## config.mk

```make
export PLATFORM = ihp-sg13g2
export DESIGN_NAME = windowed_lut_integrator_flat
export DESIGN_NICKNAME = d
export VERILOG_FILES = /design/src/rtl/windowed_lut_integrator_if.sv /design/src/rtl/windowed_lut_integrator.sv /design/src/flat_wrapper.sv
export SDC_FILE = /design/constraint.sdc
export NUM_CORES = 1
export LEC_CHECK = 0
export ABC_AREA = 1
export BUFFER_PORTS_ARGS = -buffer_cell sg13g2_buf_2
export CORE_ASPECT_RATIO = 0.75
export CORE_MARGIN = 24
export CORE_UTILIZATION = 35
export DETAILED_ROUTE_END_ITERATION = 10
export GPL_TIMING_DRIVEN = 1
export PLACE_DENSITY = 0.63
export SLEW_MARGIN = 20
export SYNTH_ARGS = -nofsm -noshare
export SYNTH_HDL_FRONTEND = slang
export SYNTH_SLANG_ARGS = --single-unit
```

## constraint.sdc

```tcl
create_clock -name clk_i -period 2.4 [get_ports clk_i]
set_clock_uncertainty 0.1 [all_clocks]
set_input_delay 0.48 -clock clk_i [delete_from_list [all_inputs] [get_ports clk_i]]
set_output_delay 0.48 -clock clk_i [all_outputs]
set_load 0.01 [all_outputs]
```

## src/rtl/windowed_lut_integrator_if.sv

```systemverilog
// windowed_lut_integrator_if: sample-in / window-result-out bundle.
// The master drives samples and the slave returns windowed sums and phase status.
`default_nettype none

interface windowed_lut_integrator_if #(
    parameter int IDX_W = 4,
    parameter int ACC_W = 13,
    parameter int CNT_W = 3
);
    logic             in_valid;
    logic [IDX_W-1:0] x;
    logic             out_valid;
    logic [ACC_W-1:0] y;
    logic             overflow;
    logic             phase;
    logic [CNT_W-1:0] cnt;

    modport master (
        output in_valid, x,
        input  out_valid, y, overflow, phase, cnt
    );

    modport slave (
        input  in_valid, x,
        output out_valid, y, overflow, phase, cnt
    );
endinterface

`default_nettype wire

```

## src/rtl/windowed_lut_integrator.sv

```systemverilog
// windowed_lut_integrator: sums lut[x] = STEP*x over WIN_LEN accepted samples, then skips SKIP_LEN.
// Overflow is sticky per window; SAT_EN selects clamp or wrap.
`default_nettype none

module windowed_lut_integrator #(
    parameter int IDX_W    = 4,
    parameter int STEP     = 25,
    parameter int VAL_W    = 9,
    parameter int ACC_W    = 13,
    parameter int WIN_LEN  = 4,
    parameter int SKIP_LEN = 4,
    parameter int SAT_EN   = 0,
    parameter int CNT_W    = $clog2(((WIN_LEN > SKIP_LEN) ? WIN_LEN : SKIP_LEN) + 1)
) (
    input  wire logic                  clk_i,
    input  wire logic                  rst_i,
    input  wire logic                  clear_i,
    windowed_lut_integrator_if.slave   bus
);
    localparam logic [0:0]       S_ACCUM   = 1'b0;
    localparam logic [0:0]       S_SKIP    = 1'b1;
    localparam logic [CNT_W-1:0] WIN_LAST  = CNT_W'(WIN_LEN - 1);
    localparam logic [CNT_W-1:0] SKIP_LAST = CNT_W'((SKIP_LEN > 0) ? SKIP_LEN - 1 : 0);

    logic [VAL_W-1:0] lut [2**IDX_W];

    for (genvar i = 0; i < 2**IDX_W; i++) begin : g_lut
        assign lut[i] = VAL_W'(STEP * i);
    end

    logic [0:0]       state_q, state_d;
    logic [ACC_W-1:0] acc_q, acc_d;
    logic [CNT_W-1:0] cnt_q, cnt_d;
    logic             wov_q, wov_d;
    logic [ACC_W-1:0] y_q, y_d;
    logic             ov_q, ov_d;
    logic             vld_q, vld_d;

    logic [VAL_W-1:0] lut_val;
    logic [ACC_W:0]   sum;
    logic             carry;
    logic [ACC_W-1:0] acc_add;
    logic             accept;
    logic             win_done;
    logic             skip_done;

    assign lut_val   = lut[bus.x];
    assign sum       = {1'b0, acc_q} + {{(ACC_W + 1 - VAL_W){1'b0}}, lut_val};
    assign carry     = sum[ACC_W];
    assign accept    = bus.in_valid & ~clear_i;
    assign win_done  = accept && (state_q == S_ACCUM) && (cnt_q == WIN_LAST);
    assign skip_done = accept && (state_q == S_SKIP) && (cnt_q == SKIP_LAST);

    // A clamped accumulator keeps carrying on every nonzero add, so it stays at all-ones.
    always_comb begin
        acc_add = sum[ACC_W-1:0];
        if (carry && (SAT_EN != 0)) begin
            acc_add = '1;
        end
    end

    always_ff @(posedge clk_i) begin
        if (rst_i) begin
            state_q <= S_ACCUM;
        end else begin
            state_q <= state_d;
        end
    end

    always_comb begin
        state_d = state_q;
        if (clear_i) begin
            state_d = S_ACCUM;
        end else if (win_done && (SKIP_LEN > 0)) begin
            state_d = S_SKIP;
        end else if (skip_done) begin
            state_d = S_ACCUM;
        end
    end

    always_comb begin
        acc_d = acc_q;
        cnt_d = cnt_q;
        wov_d = wov_q;
        y_d   = y_q;
        ov_d  = ov_q;
        vld_d = 1'b0;
        if (clear_i) begin
            acc_d = '0;
            cnt_d = '0;
            wov_d = 1'b0;
        end else if (accept) begin
            if (state_q == S_ACCUM) begin
                if (win_done) begin
                    y_d   = acc_add;
                    ov_d  = wov_q | carry;
                    vld_d = 1'b1;
                    acc_d = '0;
                    cnt_d = '0;
                    wov_d = 1'b0;
                end else begin
                    acc_d = acc_add;
                    wov_d = wov_q | carry;
                    cnt_d = cnt_q + CNT_W'(1);
                end
            end else begin
                cnt_d = skip_done ? '0 : cnt_q + CNT_W'(1);
            end
        end
    end

    always_ff @(posedge clk_i) begin
        if (rst_i) begin
            acc_q <= '0;
            cnt_q <= '0;
            wov_q <= 1'b0;
            y_q   <= '0;
            ov_q  <= 1'b0;
            vld_q <= 1'b0;
        end else begin
            acc_q <= acc_d;
            cnt_q <= cnt_d;
            wov_q <= wov_d;
            y_q   <= y_d;
            ov_q  <= ov_d;
            vld_q <= vld_d;
        end
    end

    assign bus.out_valid = vld_q;
    assign bus.y         = y_q;
    assign bus.overflow  = ov_q;
    assign bus.phase     = state_q[0];
    assign bus.cnt       = cnt_q;

endmodule

`default_nettype wire
```

## src/flat_wrapper.sv

```systemverilog
// flat-port wrapper written by rule: the top's interface ports become plain ports
module windowed_lut_integrator_flat 
#(
    parameter int IDX_W    = 4,
    parameter int STEP     = 25,
    parameter int VAL_W    = 9,
    parameter int ACC_W    = 13,
    parameter int WIN_LEN  = 4,
    parameter int SKIP_LEN = 4,
    parameter int SAT_EN   = 0,
    parameter int CNT_W    = $clog2(((WIN_LEN > SKIP_LEN) ? WIN_LEN : SKIP_LEN) + 1)
)
  (clk_i, rst_i, clear_i, bus_in_valid, bus_x, bus_out_valid, bus_y, bus_overflow, bus_phase, bus_cnt);
  windowed_lut_integrator_if #(.IDX_W(IDX_W), .ACC_W(ACC_W), .CNT_W(CNT_W)) bus_i ();
  input  wire logic clk_i;
  input  wire logic rst_i;
  input  wire logic clear_i;
  input wire logic [$bits(bus_i.in_valid)-1:0] bus_in_valid;
  input wire logic [$bits(bus_i.x)-1:0] bus_x;
  output wire logic [$bits(bus_i.out_valid)-1:0] bus_out_valid;
  output wire logic [$bits(bus_i.y)-1:0] bus_y;
  output wire logic [$bits(bus_i.overflow)-1:0] bus_overflow;
  output wire logic [$bits(bus_i.phase)-1:0] bus_phase;
  output wire logic [$bits(bus_i.cnt)-1:0] bus_cnt;
  assign bus_i.in_valid = bus_in_valid;
  assign bus_i.x = bus_x;
  assign bus_out_valid = bus_i.out_valid;
  assign bus_y = bus_i.y;
  assign bus_overflow = bus_i.overflow;
  assign bus_phase = bus_i.phase;
  assign bus_cnt = bus_i.cnt;
  windowed_lut_integrator #(.IDX_W(IDX_W), .STEP(STEP), .VAL_W(VAL_W), .ACC_W(ACC_W), .WIN_LEN(WIN_LEN), .SKIP_LEN(SKIP_LEN), .SAT_EN(SAT_EN), .CNT_W(CNT_W)) u_core (.clk_i(clk_i), .rst_i(rst_i), .clear_i(clear_i), .bus(bus_i));
endmodule
```

### After elaboration in Yosys (flattened, before gate mapping)

Memory sizes are Yosys's and may differ from the RTL's.
Index checks and enable logic that the tools add are counted.

| word-level totals | value |
|---|---|
| bits in registers | 33 |
| memory bits (read-only) | 144 |
| input port bits | 8 |
| output and inout port bits | 19 |
| word-level logic and storage cells | 37 |
| memories kept | 1 |

| operators by class | value |
|---|---|
| $add $sub $neg | 2 |
| $lt $le $gt $ge | 1 |
| eq/ne operators | 1 |
| mux-type cells | 10 |
| bitwise gates (word level) | 6 |
| reductions and logical operators | 9 |

Memory list:

| memory | words | width | read ports | clocked after memory_dff | write ports | RTL line | source |
|---|---|---|---|---|---|---|---|
| (name not given) | 16 | 9 | 1 | 0 | 0 | windowed_lut_integrator.sv:47 | `assign lut_val = lut[bus.x];` |

Operators by type and width:

| kind | count |
|---|---|
| two-way mux 9 bit | 2 |
| adder 13 x 9 -> 14 bit | 1 |
| two-way mux 13 bit | 1 |
| two-way mux 3 bit | 3 |
| >= comparator 5 bit, second input constant | 1 |
| inverter 4 -> 5 bit | 1 |
| logical AND 1 bit | 4 |
| two-way mux 1 bit | 4 |
| AND reduction 4 bit | 1 |
| OR reduction 4 bit | 1 |
| adder 3 x 1 -> 3 bit, second input constant | 1 |
| == test 3 x 2 -> 1 bit, second input constant | 1 |
| inverter 1 bit | 3 |
| AND reduction 2 bit | 1 |
| nonzero test 2 bit | 1 |
| OR reduction 2 bit | 1 |
| AND 1 bit | 1 |
| OR 1 bit | 1 |

### Logic depth before layout (Yosys ltp)

Gate-level depths: netlist of run 1.

| logic depth | value |
|---|---|
| word-level depth | 7 |
| mapped depth | 15 |
| mapped depth without buffers | 15 |

### Least setup slack after synthesis of run 1

Ideal clock, no wire load.

| timing | value |
|---|---|
| kind | input port to flip-flop |
| from | input bus_x[0] |
| to | register u_core.wov_q |
| library setup time | 0.126 ns |
| arrival time | 1.591 ns |
| data required time | 2.174 ns |
| setup slack | 0.584 ns |
| cell stages on the path | 15 |
| buffers on the path | 0 |
| cell sequence | nand2_2 -> o21ai_1 -> nand2_1 -> nand2_2 -> nand2_2 -> nand3_1 -> nand3_1 -> nand2_2 -> nand4_1 -> nand2_2 -> nand2_2 -> nor2b_2 -> nand3_1 -> nor2b_1 -> nor3_2 |

| between the ends | value |
|---|---|
| word-level cells in the longest chain between the ends | 7 |

Ends and longest elaborated chain:

| element | RTL line | source |
|---|---|---|
| start: declaration | flat_wrapper.sv:19 | `input wire logic [$bits(bus_i.x)-1:0] bus_x;` |
| inverter 4 -> 5 bit (not written as such) | windowed_lut_integrator.sv:47 |  |
| memory read (16 x 9 bit) | n/a |  |
| two-way mux 9 bit (not written as such) (2 in a row) | windowed_lut_integrator.sv:47 |  |
| adder 13 x 9 -> 14 bit | windowed_lut_integrator.sv:48 | `assign sum = {1'b0, acc_q} + {{(ACC_W + 1 - VAL_W){1'b0}}, lut_val};` |
| OR 1 bit | windowed_lut_integrator.sv:103 | `wov_d = wov_q \| carry;` |
| two-way mux 1 bit | windowed_lut_integrator.sv:94 | `if (win_done) begin` |
| end signal: assignment | windowed_lut_integrator.sv:123 | `wov_q <= wov_d;` |
| end: declaration | windowed_lut_integrator.sv:34 | `logic wov_q, wov_d;` |

Every way passes these cells. The select of a mux whose other input is x is not followed.
A chain may end at the register's enable or synchronous reset.

### Final worst setup path of run 1

Same ends and word-level chain as after synthesis.

==> metrics, run 1 <==
Post-CTS Setup Bufs 0; final setup TNS 0 ns; TritonCTS Buffers 9; footprint of the multi-input gates roughly 0.0015 mm^2; row count 21; vias 1,546; R2R cell count 15; Total GRT Usage 3.99%; clk sinks 33; Port Buffers 26; RePlAce Congestion 0.487; Slew Limit Fails 0; die area 0.0211 mm^2; vias in the first global route ~1,600; period utilization 78.2%; final hold vios 0; initial core utilization a little under two fifths; Core Region 0.00888 mm^2; Slew headroom 91.0%; Placed Area around 0.0038 mm^2; CTS Buffer Depth 2; antenna violations before repair 0; post-cts resize count 0; TritonRoute pass-1 iters 4; Hold Path Class reg -> reg; Least-Margin Pin Slew between 0.2 and 0.25 ns; max-cap violations 0; Syn Std Cell Area 0.00329 mm^2; largest net degree at the start of global routing 9; diodes inserted 0; RSZ-0062 raised after global routing no; crit end category register; sequential fraction of the synthesis area 49.1%; Setup violations, final 0; Peak VDD IR about 0.0041 V; Distinct cells, synth 20; drt via density 5.05; CP max FO 6; Yosys Warn Count 1; CTS Hold Bufs 0; FF+latch count, synth 33; Seq. cell area roughly 0.0016 mm^2; Avg WL per Cell 19.3 um; share of the synthesized area in the top cell type 49.1%; P&R area growth vs syn 20.1%; final wirelength 5.90 mm; leakage power about 320 nW; Arr. time, crit path ~1.9 ns; I/O pins 27; ranking of synthesized cells by area dfrbpq_1 49%, nand2_1 10%, a21oi_1 9.1%; worst reg-to-reg setup slack 0.64 ns; drt drc 0; ANT nets after route 0; n_taps 0; GRT Residual Overflow 0; worst hold stages 1; TritonCTS clock tree built; first-pass GRT wire length between 9 and 10 mm; fmax 533 MHz; PD cells 282 mW/mm^2; H-tree Lvls 3; CTS Root Buffer Type buf_4; Worst EP required around 2.4 ns; HP Start u_core.bus.cnt[2]; Mean Syn Cell Area 14.4 um^2; reg2reg start u_core.acc_q[0]; share of post-route cells with drive strength above 1 approximately 15%; Reg clk slew, reported paths 0.04 ns; First DRT Iteration DRCs 61; Fillers 580; cells after synthesis 229; CP Launch Type primary input; Detailed Place HPWL 4.74 mm; R2R Path End u_core.wov_q; Final Cell Area 0.00396 mm^2; max-fanout violation count 0; Die Wd roughly 160 um; status finished clean; Total Nets Final 309; Synth area leader dfrbpq_1; worst skew pair latency around 0.23 ns; minimum clock period 1.88 ns; Die Ht approximately 130 um; Worst Path Class, Setup in -> reg; WHS Endpoint u_core.bus.cnt[2]
sequential cells by signal, indices dropped and copies added, names as in the netlist:
name                  flops
u_core.acc_q             13
u_core.bus.cnt            3
u_core.bus.out_valid      1
u_core.bus.overflow       1
u_core.bus.phase          1
u_core.bus.y             13
u_core.wov_q              1
area by class of cell:
cell class	instances	share of cell area, %
Timing Repair Buffer	35	7.70
Tie cell	33	6.05
Clock buffer	9	3.30
Clock inverter	7	0.963
Multi-Input combinational cell	159	37.0
Sequential cell	33	40.9
Inverter	30	4.13
report_power, final:
group	internal [mW]	switching (mW)	total (mW)
clock	0.146	0.140	0.287
combinational	0.0274	0.0517	0.0791
sequential	0.748	0.00233	0.750
kinds of logic (layout without fill, tap and decap cells):
kind of cell | count (synthesis) | after routing | share of synthesized area, %
compound gates | 56 | 56 | 15.6
other cells | 1 | 33 | 0.220
buf+inv | 36 | 81 | 6.28
xor+xnor | 17 | 17 | 7.49
flops | 33 | 33 | 49.1
simple gates | 86 | 86 | 21.4
critical path, stage by stage:
cell and delay, ns:
buf_2 0.10, nand2_2 0.07, o21ai_1 0.14, nand2_1 0.08, nand2_2 0.05, nand2_2 0.05, nand3_1 0.06, nand3_1 0.16
nand2_2 0.06, nand4_1 0.11, nand2_2 0.07, nand2_2 0.06, nor2b_2 0.06, nand3_1 0.12, nor2b_1 0.13, nor3_2 0.06
through the flow:
| stage | cells | utilization (%) | hold WS (ns) | setup WS [ns] | power (mW) |
|---|---|---|---|---|---|
| 2_1_floorplan | 261 | - | 0.181 | 0.584 | 0.816 |
| 4_1_cts | 306 | 44.6 | 0.193 | 0.536 | 1.12 |
| 3_3_place_gp | 290 | 42.7 | 0.178 | 0.356 | 0.837 |
| 6_report | 306 | 44.6 | 0.189 | 0.523 | 1.12 |
| 5_1_grt | 306 | 44.6 | 0.205 | 0.385 | 1.16 |
| 3_5_place_dp | 290 | 42.7 | 0.182 | 0.298 | 0.838 |
synth_stat cells:
cell type	n
nor2b_2	1
nor2_1	11
and2_1	1
o21ai_1	22
dfrbpq_1	33
nand3_1	6
inv_1	30
a21oi_1	33
nor3_2	1
xnor2_1	11
tiehi	1
nand2_1	46
nand2_2	7
nand2b_1	4
or2_1	3
xor2_1	6
nor2b_1	4
buf_1	6
nand4_1	2
a21oi_2	1
routing by layer:
layer	GRT usage [%]	routed length, um	part of all wire [%]
Metal5	0	0	0
Metal4	0	13	0.22
Metal3	7.42	3000	51
Metal2	8.65	2890	49
cells in the final DEF (no fill, tap or decap):
cell       n
nand2_1   46
inv_1     37
a21oi_1   33
dfrbpq_1  33
tiehi     33
buf_2     28
o21ai_1   22
nor2_1    11
xnor2_1   11
buf_4      9
nand2_2    7
buf_1      7
xor2_1     6
nand3_1    6
nand2b_1   4
nor2b_1    4
or2_1      3
nand4_1    2
and2_1     1
nor2b_2    1
nor3_2     1
a21oi_2    1
how the worst max path moves through the flow:
stage,from,endpoint
after floorplan,bus_x[0],u_core.wov_q
after global routing,bus_x[0],u_core.wov_q
after global placement,bus_x[0],u_core.wov_q
after detailed placement,bus_x[0],u_core.wov_q
final,bus_x[0],u_core.wov_q
after CTS,bus_x[0],u_core.wov_q
Note: power is estimated with default switching activity, not from simulation.
==> run 2: changes to the inputs <==
--- a/config.mk
+++ b/config.mk
@@ -12,7 +12,7 @@
 export CORE_UTILIZATION = 35
 export DETAILED_ROUTE_END_ITERATION = 10
 export GPL_TIMING_DRIVEN = 1
-export PLACE_DENSITY = 0.63
+export PLACE_DENSITY = 0.65
 export SLEW_MARGIN = 20
 export SYNTH_ARGS = -nofsm -noshare
 export SYNTH_HDL_FRONTEND = slang
==> constraint.sdc (replaced) <==
create_clock -name clk_i -period 1.65 [get_ports clk_i]
set_clock_uncertainty 0.1 [all_clocks]
set_input_delay 0.33 -clock clk_i [delete_from_list [all_inputs] [get_ports clk_i]]
set_output_delay 0.33 -clock clk_i [all_outputs]
set_load 0.01 [all_outputs]
==> metrics, run 2 (synthesized netlist as in run 1, its figures left out) <==
Avg WL per Cell 17.4 um; ANT nets after route 0; Hold Path Class in -> reg; drt drc 0; Hold Slack 0.142 ns; worst hold stages 2; Slew Limit Fails 0; CP Launch Type primary input; footprint of the multi-input gates 0.00148 mm^2; First DRT Iteration DRCs 60; Arr. time, crit path 1.57 ns; die area 0.0211 mm^2; R2R cell count 16; n_taps 0; Metal3 routed wirelength 3.00 mm; TritonCTS clock tree built; crit path cell chain buf_4 > xor2_1 > o21ai_1 > xnor2_1 > nand2b_1 > nand3_1 > nand2_2 > nand4_1 > nand2_2 > nand2_2 > nor2b_2 > nand3_1 > buf_1 > nand2_1 > a21oi_1; GRT Residual Overflow 0; Die Wd 160 um; stages on the worst setup path 15; P&R area growth vs syn 30.4%; largest net degree at the start of global routing 9; crit end category register; fmax 641 MHz; I/O pins 27; vias in the first global route 1,760; Top delay family on crit path simple AND/OR/NAND/NOR gates; RSZ-0062 raised after global routing yes; share of post-route cells with drive strength above 1 16.5%; Total Nets Final between 300 and 400; clk sinks 33; TritonRoute pass-1 iters 4; CTS Hold Bufs 0; status finished clean; CP max FO 6; most used cell along the critical path nand2_2; WL Metal4 125 um; leakage power 301 nW; CTS Buffer Depth 2; CTS Root Buffer Type buf_4; minimum clock period ~1.6 ns; Total GRT Usage 4.14%; Metal2 wire length 2.90 mm; PD cells 384 mW/mm^2; Setup violations, final 0; Worst EP required 1.66 ns; max-cap violations 0; Setup WS post-layout 0.0897 ns; Reg clk slew, reported paths approximately 0.040 ns; Peak VDD IR 0.00389 V; final hold vios 0; period utilization 94.6%; drt via density 4.87; slowest stage delay, CP 0.13 ns; Seq. cell area 0.00162 mm^2; Worst path slowest cell xor2_1; Die Ht 132 um; initial core utilization 37.1%; H-tree Lvls 3; most common cell after layout, fill and taps aside nand2_1; RePlAce Congestion 0.488; first-pass GRT wire length 9.90 mm; Fillers 546; final wirelength 6.02 mm; row count 21; CP bufs+invs 2; most frequent cells in the layout 45 x nand2_1, 43 x buf_1, 37 x inv_1, 33 x tiehi; worst skew pair latency 0.23 ns; Core Region just under 0.009 mm^2; antenna violations before repair 0; vias between 1,500 and 2,000; Placed Area 0.00407 mm^2; Detailed Place HPWL 4.86 mm; Worst Path Class, Setup in -> reg; TritonCTS Buffers 9; pre-CTS setup slack -0.179 ns; Port Buffers 26; placed cell count 328; Final Cell Area around 0.0043 mm^2; max-fanout violation count 0; non-filler cells, final 346; Slew headroom 92.9%; diodes inserted 0; Least-Margin Pin Slew 0.178 ns
-- run 2: final timing paths --
| path | start | to | slack [ns] |
|---|---|---|---|
| setup reg to reg | u_core.acc_q[0] | u_core.bus.y[12] | 0.10 |
| hold reg to reg | u_core.bus.y[1] | u_core.bus.y[1] | 0.19 |
| setup / recovery | bus_x[1] | u_core.bus.y[12] | 0.09 |
| hold / removal | rst_i | u_core.bus.y[0] | 0.14 |
-- run 2: through the flow --
| stage | power [mW] | TNS [ns] | util, % |
|---|---|---|---|
| after floorplan | 1.19 | -0.0106 | - |
| after global placement | 1.24 | -0.867 | 45.8 |
| after detailed placement | 1.24 | -1.43 | 45.8 |
| after CTS | 1.66 | 0 | 47.7 |
| after global routing | 1.72 | -0.466 | 48.4 |
| final | 1.65 | 0 | 48.4 |
-- run 2: report_power, final --
| part | internal (mW) | switching (mW) |
|---|---|---|
| registers | 1.09 | 0.00332 |
| clock network | 0.212 | 0.209 |
| logic | 0.0570 | 0.0797 |
| total | 1.36 | 0.292 |
-- run 2: cell type report --
cell class,instances,area share [%]
inverter,30,3.80
clock buffer,9,3.04
clock inverter,7,0.887
sequential,33,37.7
tie,33,5.57
multi-input combinational,159,34.5
timing repair buffer,75,14.5
-- run 2: worst register-to-register path: stages (launching register included) --
cell and delay [ns]:
dfrbpq_2 0.19, nand2_2 0.05, o21ai_1 0.12, nand2_1 0.08, nand2_2 0.05, nand2_2 0.05, nand3_1 0.06, nand3_1 0.11
nand2_2 0.05, nand4_1 0.11, nand2_2 0.07, nand2_2 0.06, nor2b_2 0.06, nand3_1 0.09, buf_1 0.10, nand2_1 0.04
a21oi_1 0.06
-- run 2: layer usage --
layer / up-vias / global-route usage (%) / share of wire [%]
Metal5: - / 0 / 0
Metal2: 717 / 9.14 / 48
Metal1: 946 / - / -
Metal3: 22 / 7.55 / 50
Metal4: 0 / 0 / 2.1
-- run 2: repair_timing --
item	CTS	global route
endpoints found under the setup margin	0	10
setup buffers	0	2
resized for setup	0	11
==> run 3: changes to the inputs <==
--- a/config.mk
+++ b/config.mk
@@ -5,14 +5,14 @@
 export SDC_FILE = /design/constraint.sdc
 export NUM_CORES = 1
 export LEC_CHECK = 0
-export ABC_AREA = 1
+export ABC_AREA = 0
 export BUFFER_PORTS_ARGS = -buffer_cell sg13g2_buf_2
 export CORE_ASPECT_RATIO = 0.75
 export CORE_MARGIN = 24
 export CORE_UTILIZATION = 35
 export DETAILED_ROUTE_END_ITERATION = 10
 export GPL_TIMING_DRIVEN = 1
-export PLACE_DENSITY = 0.65
+export PLACE_DENSITY = 0.63
 export SLEW_MARGIN = 20
 export SYNTH_ARGS = -nofsm -noshare
 export SYNTH_HDL_FRONTEND = slang
==> metrics, run 3 <==
status complete, but fails checks; violated checks negative setup slack; sequential fraction of the synthesis area 37.1%; Mean Syn Cell Area 13.8 um^2; reg2reg start u_core.acc_q[1]; GRT Residual Overflow 0; Total Nets Final about 450; Arr. time, crit path about 1.7 ns; fmax 597 MHz; worst skew pair latency 0.23 ns; RSZ-0062 raised after global routing yes; CTS Root Buffer Type buf_4; I/O pins 27; Reg clk slew, reported paths 0.04 ns; leakage power 400 nW; worst hold stages 2; Total GRT Usage ~5.2%; max layer used Metal4; Fillers 739; max-cap violations 0; max-fanout violation count 0; TritonRoute pass-1 iters 4; H-tree Lvls 3; HP Start u_core.wov_q; Setup WS post-layout -0.0251 ns; Die Ht around 140 um; die area 0.0256 mm^2; CP Launch Type primary input; Core Region 0.0117 mm^2; worst reg-to-reg setup slack -0.03 ns; Setup violations, final 6; First DRT Iteration DRCs about 170; WL Metal4 286 um; initial core utilization ~37%; antenna violations before repair 0; vias 2,520; Metal3 routed wirelength ~4.8 mm; Seq. cell area 0.00162 mm^2; drt via density about 5.6; Yosys Warn Count 1; n_taps 0; non-filler cells, final 448; Die Wd 177 um; Worst EP required 1.66 ns; row count 24; FF+latch count, synth 33; drt drc 0; TritonCTS Buffers 9; Hold Path Class reg -> reg; clk sinks 33; first-pass GRT wire length about 16 mm; diodes inserted 0; Placed Area 0.00527 mm^2; ranking of synthesized cells by area dfrbpq_1 37%, o21ai_1 5.6%, a21oi_1 5.4%; Port Buffers 26; R2R Path End u_core.acc_q[11]; final hold vios 0; Peak VDD IR 0.0114 V; CTS Buffer Depth 2; minimum clock period 1.68 ns; most frequent cells in the layout 58 x buf_1, 39 x buf_2, 33 x tiehi, 31 x dfrbpq_1, 30 x nand2_1; Metal2 wire length between 4 and 5 mm; placed cell count 427; period utilization 102%; Slew Limit Fails 0; footprint of the multi-input gates 0.00247 mm^2; P&R area growth vs syn 27.9%; top_reg_cell synth dfrbpq_1; most frequent cell after synthesis dfrbpq_1; R2R cell count 10; Detailed Place HPWL 7.53 mm; Synth area leader dfrbpq_1; ANT nets after route 0; TritonCTS clock tree built; Least-Margin Pin Slew 0.336 ns; CP max FO 6; vias in the first global route ~2,600; WHS Endpoint u_core.wov_q; most frequent cells after synthesis 33 x dfrbpq_1, 30 x nand2_1, 27 x o21ai_1; Slew headroom between 80 and 90%; final wirelength between 9 and 10 mm; PD cells 317 mW/mm^2; largest net degree at the start of global routing 9; share of post-route cells with drive strength above 1 15.8%; CTS Hold Bufs 0; crit end category register; pre-CTS setup slack -0.241 ns; Worst Path Class, Setup in -> reg; share of the synthesized area in the top cell type 37.1%; RePlAce Congestion roughly 0.5; most common cell after layout, fill and taps aside buf_1; Distinct cells, synth 31; Final Cell Area 0.00557 mm^2; Syn Std Cell Area 0.00436 mm^2; Avg WL per Cell 21.3 um; cells after synthesis 315; overall power 1.76 mW
## run 3: timing repair
action,4_1_cts,5_1_grt
endpoints found under the hold margin,0,0
setup buffers,2,6
gates resized for setup,1,20
pin swaps,2,19
setup endpoints to repair,3,19
## run 3: how the worst max path moves through the flow
stage	start	end	slack [ns]	cells after the start
6_report	bus_x[1]	u_core.acc_q[11]	-0.03	11
5_1_grt	u_core.acc_q[1]	u_core.bus.y[11]	-0.13	11
4_1_cts	bus_x[0]	u_core.bus.y[11]	0.007	13
3_5_place_dp	bus_x[0]	u_core.acc_q[11]	-0.24	12
3_3_place_gp	bus_x[0]	u_core.acc_q[7]	-0.21	11
2_1_floorplan	bus_x[1]	u_core.bus.y[10]	-0.05	11
## run 3: power breakdown
part / internal [mW] / total, mW / switching, mW
clock network: 0.213 / 0.428 / 0.215
registers: 1.10 / 1.10 / 0.00924
logic: 0.104 / 0.231 / 0.127
total: 1.41 / 1.76 / 0.351
## run 3: worst max-delay path, cell delays in order
cell      delay, ns
buf_2          0.08
a22oi_1        0.10
o21ai_1        0.19
a21oi_2        0.10
o21ai_1        0.16
a221oi_1       0.11
buf_2          0.11
o21ai_1        0.13
buf_2          0.13
nand3_1        0.09
mux2_1         0.15
## run 3: kinds of logic after synthesis
family                 synth area share [%]
buffers and inverters                  6.83
XOR/XNOR                               7.00
AND/OR/NAND/NOR                        29.3
flip-flops                             37.1
multiplexers                           2.08
AO/OA/AOI/OAI                          17.5
other                                 0.167
## run 3: stage by stage
stage / setup TNS [ns] / util (%) / hold WS [ns]
after floorplan: -0.282 / - / 0.162
after global routing: -1.55 / 47.7 / 0.199
after CTS: 0 / 46.7 / 0.189
after global placement: -3.21 / 45.1 / 0.177
final: -0.0885 / 47.7 / 0.187
after detailed placement: -3.65 / 45.1 / 0.177
## run 3: layout make-up
type                            instances  area share, %
Multi-Input combinational cell        245           44.4
Sequential cell                        33           29.1
Timing Repair Buffer                  107           17.8
Tie cell                               33           4.30
Clock buffer                            9           2.35
Inverter                               14           1.37
Clock inverter                          7          0.684
## run 3: layer usage
metal   vias up  GRT usage (%)
Metal1     1344              -
Metal2     1121           11.2
Metal3       55           9.73
Metal4        0              0
Metal5        -              0
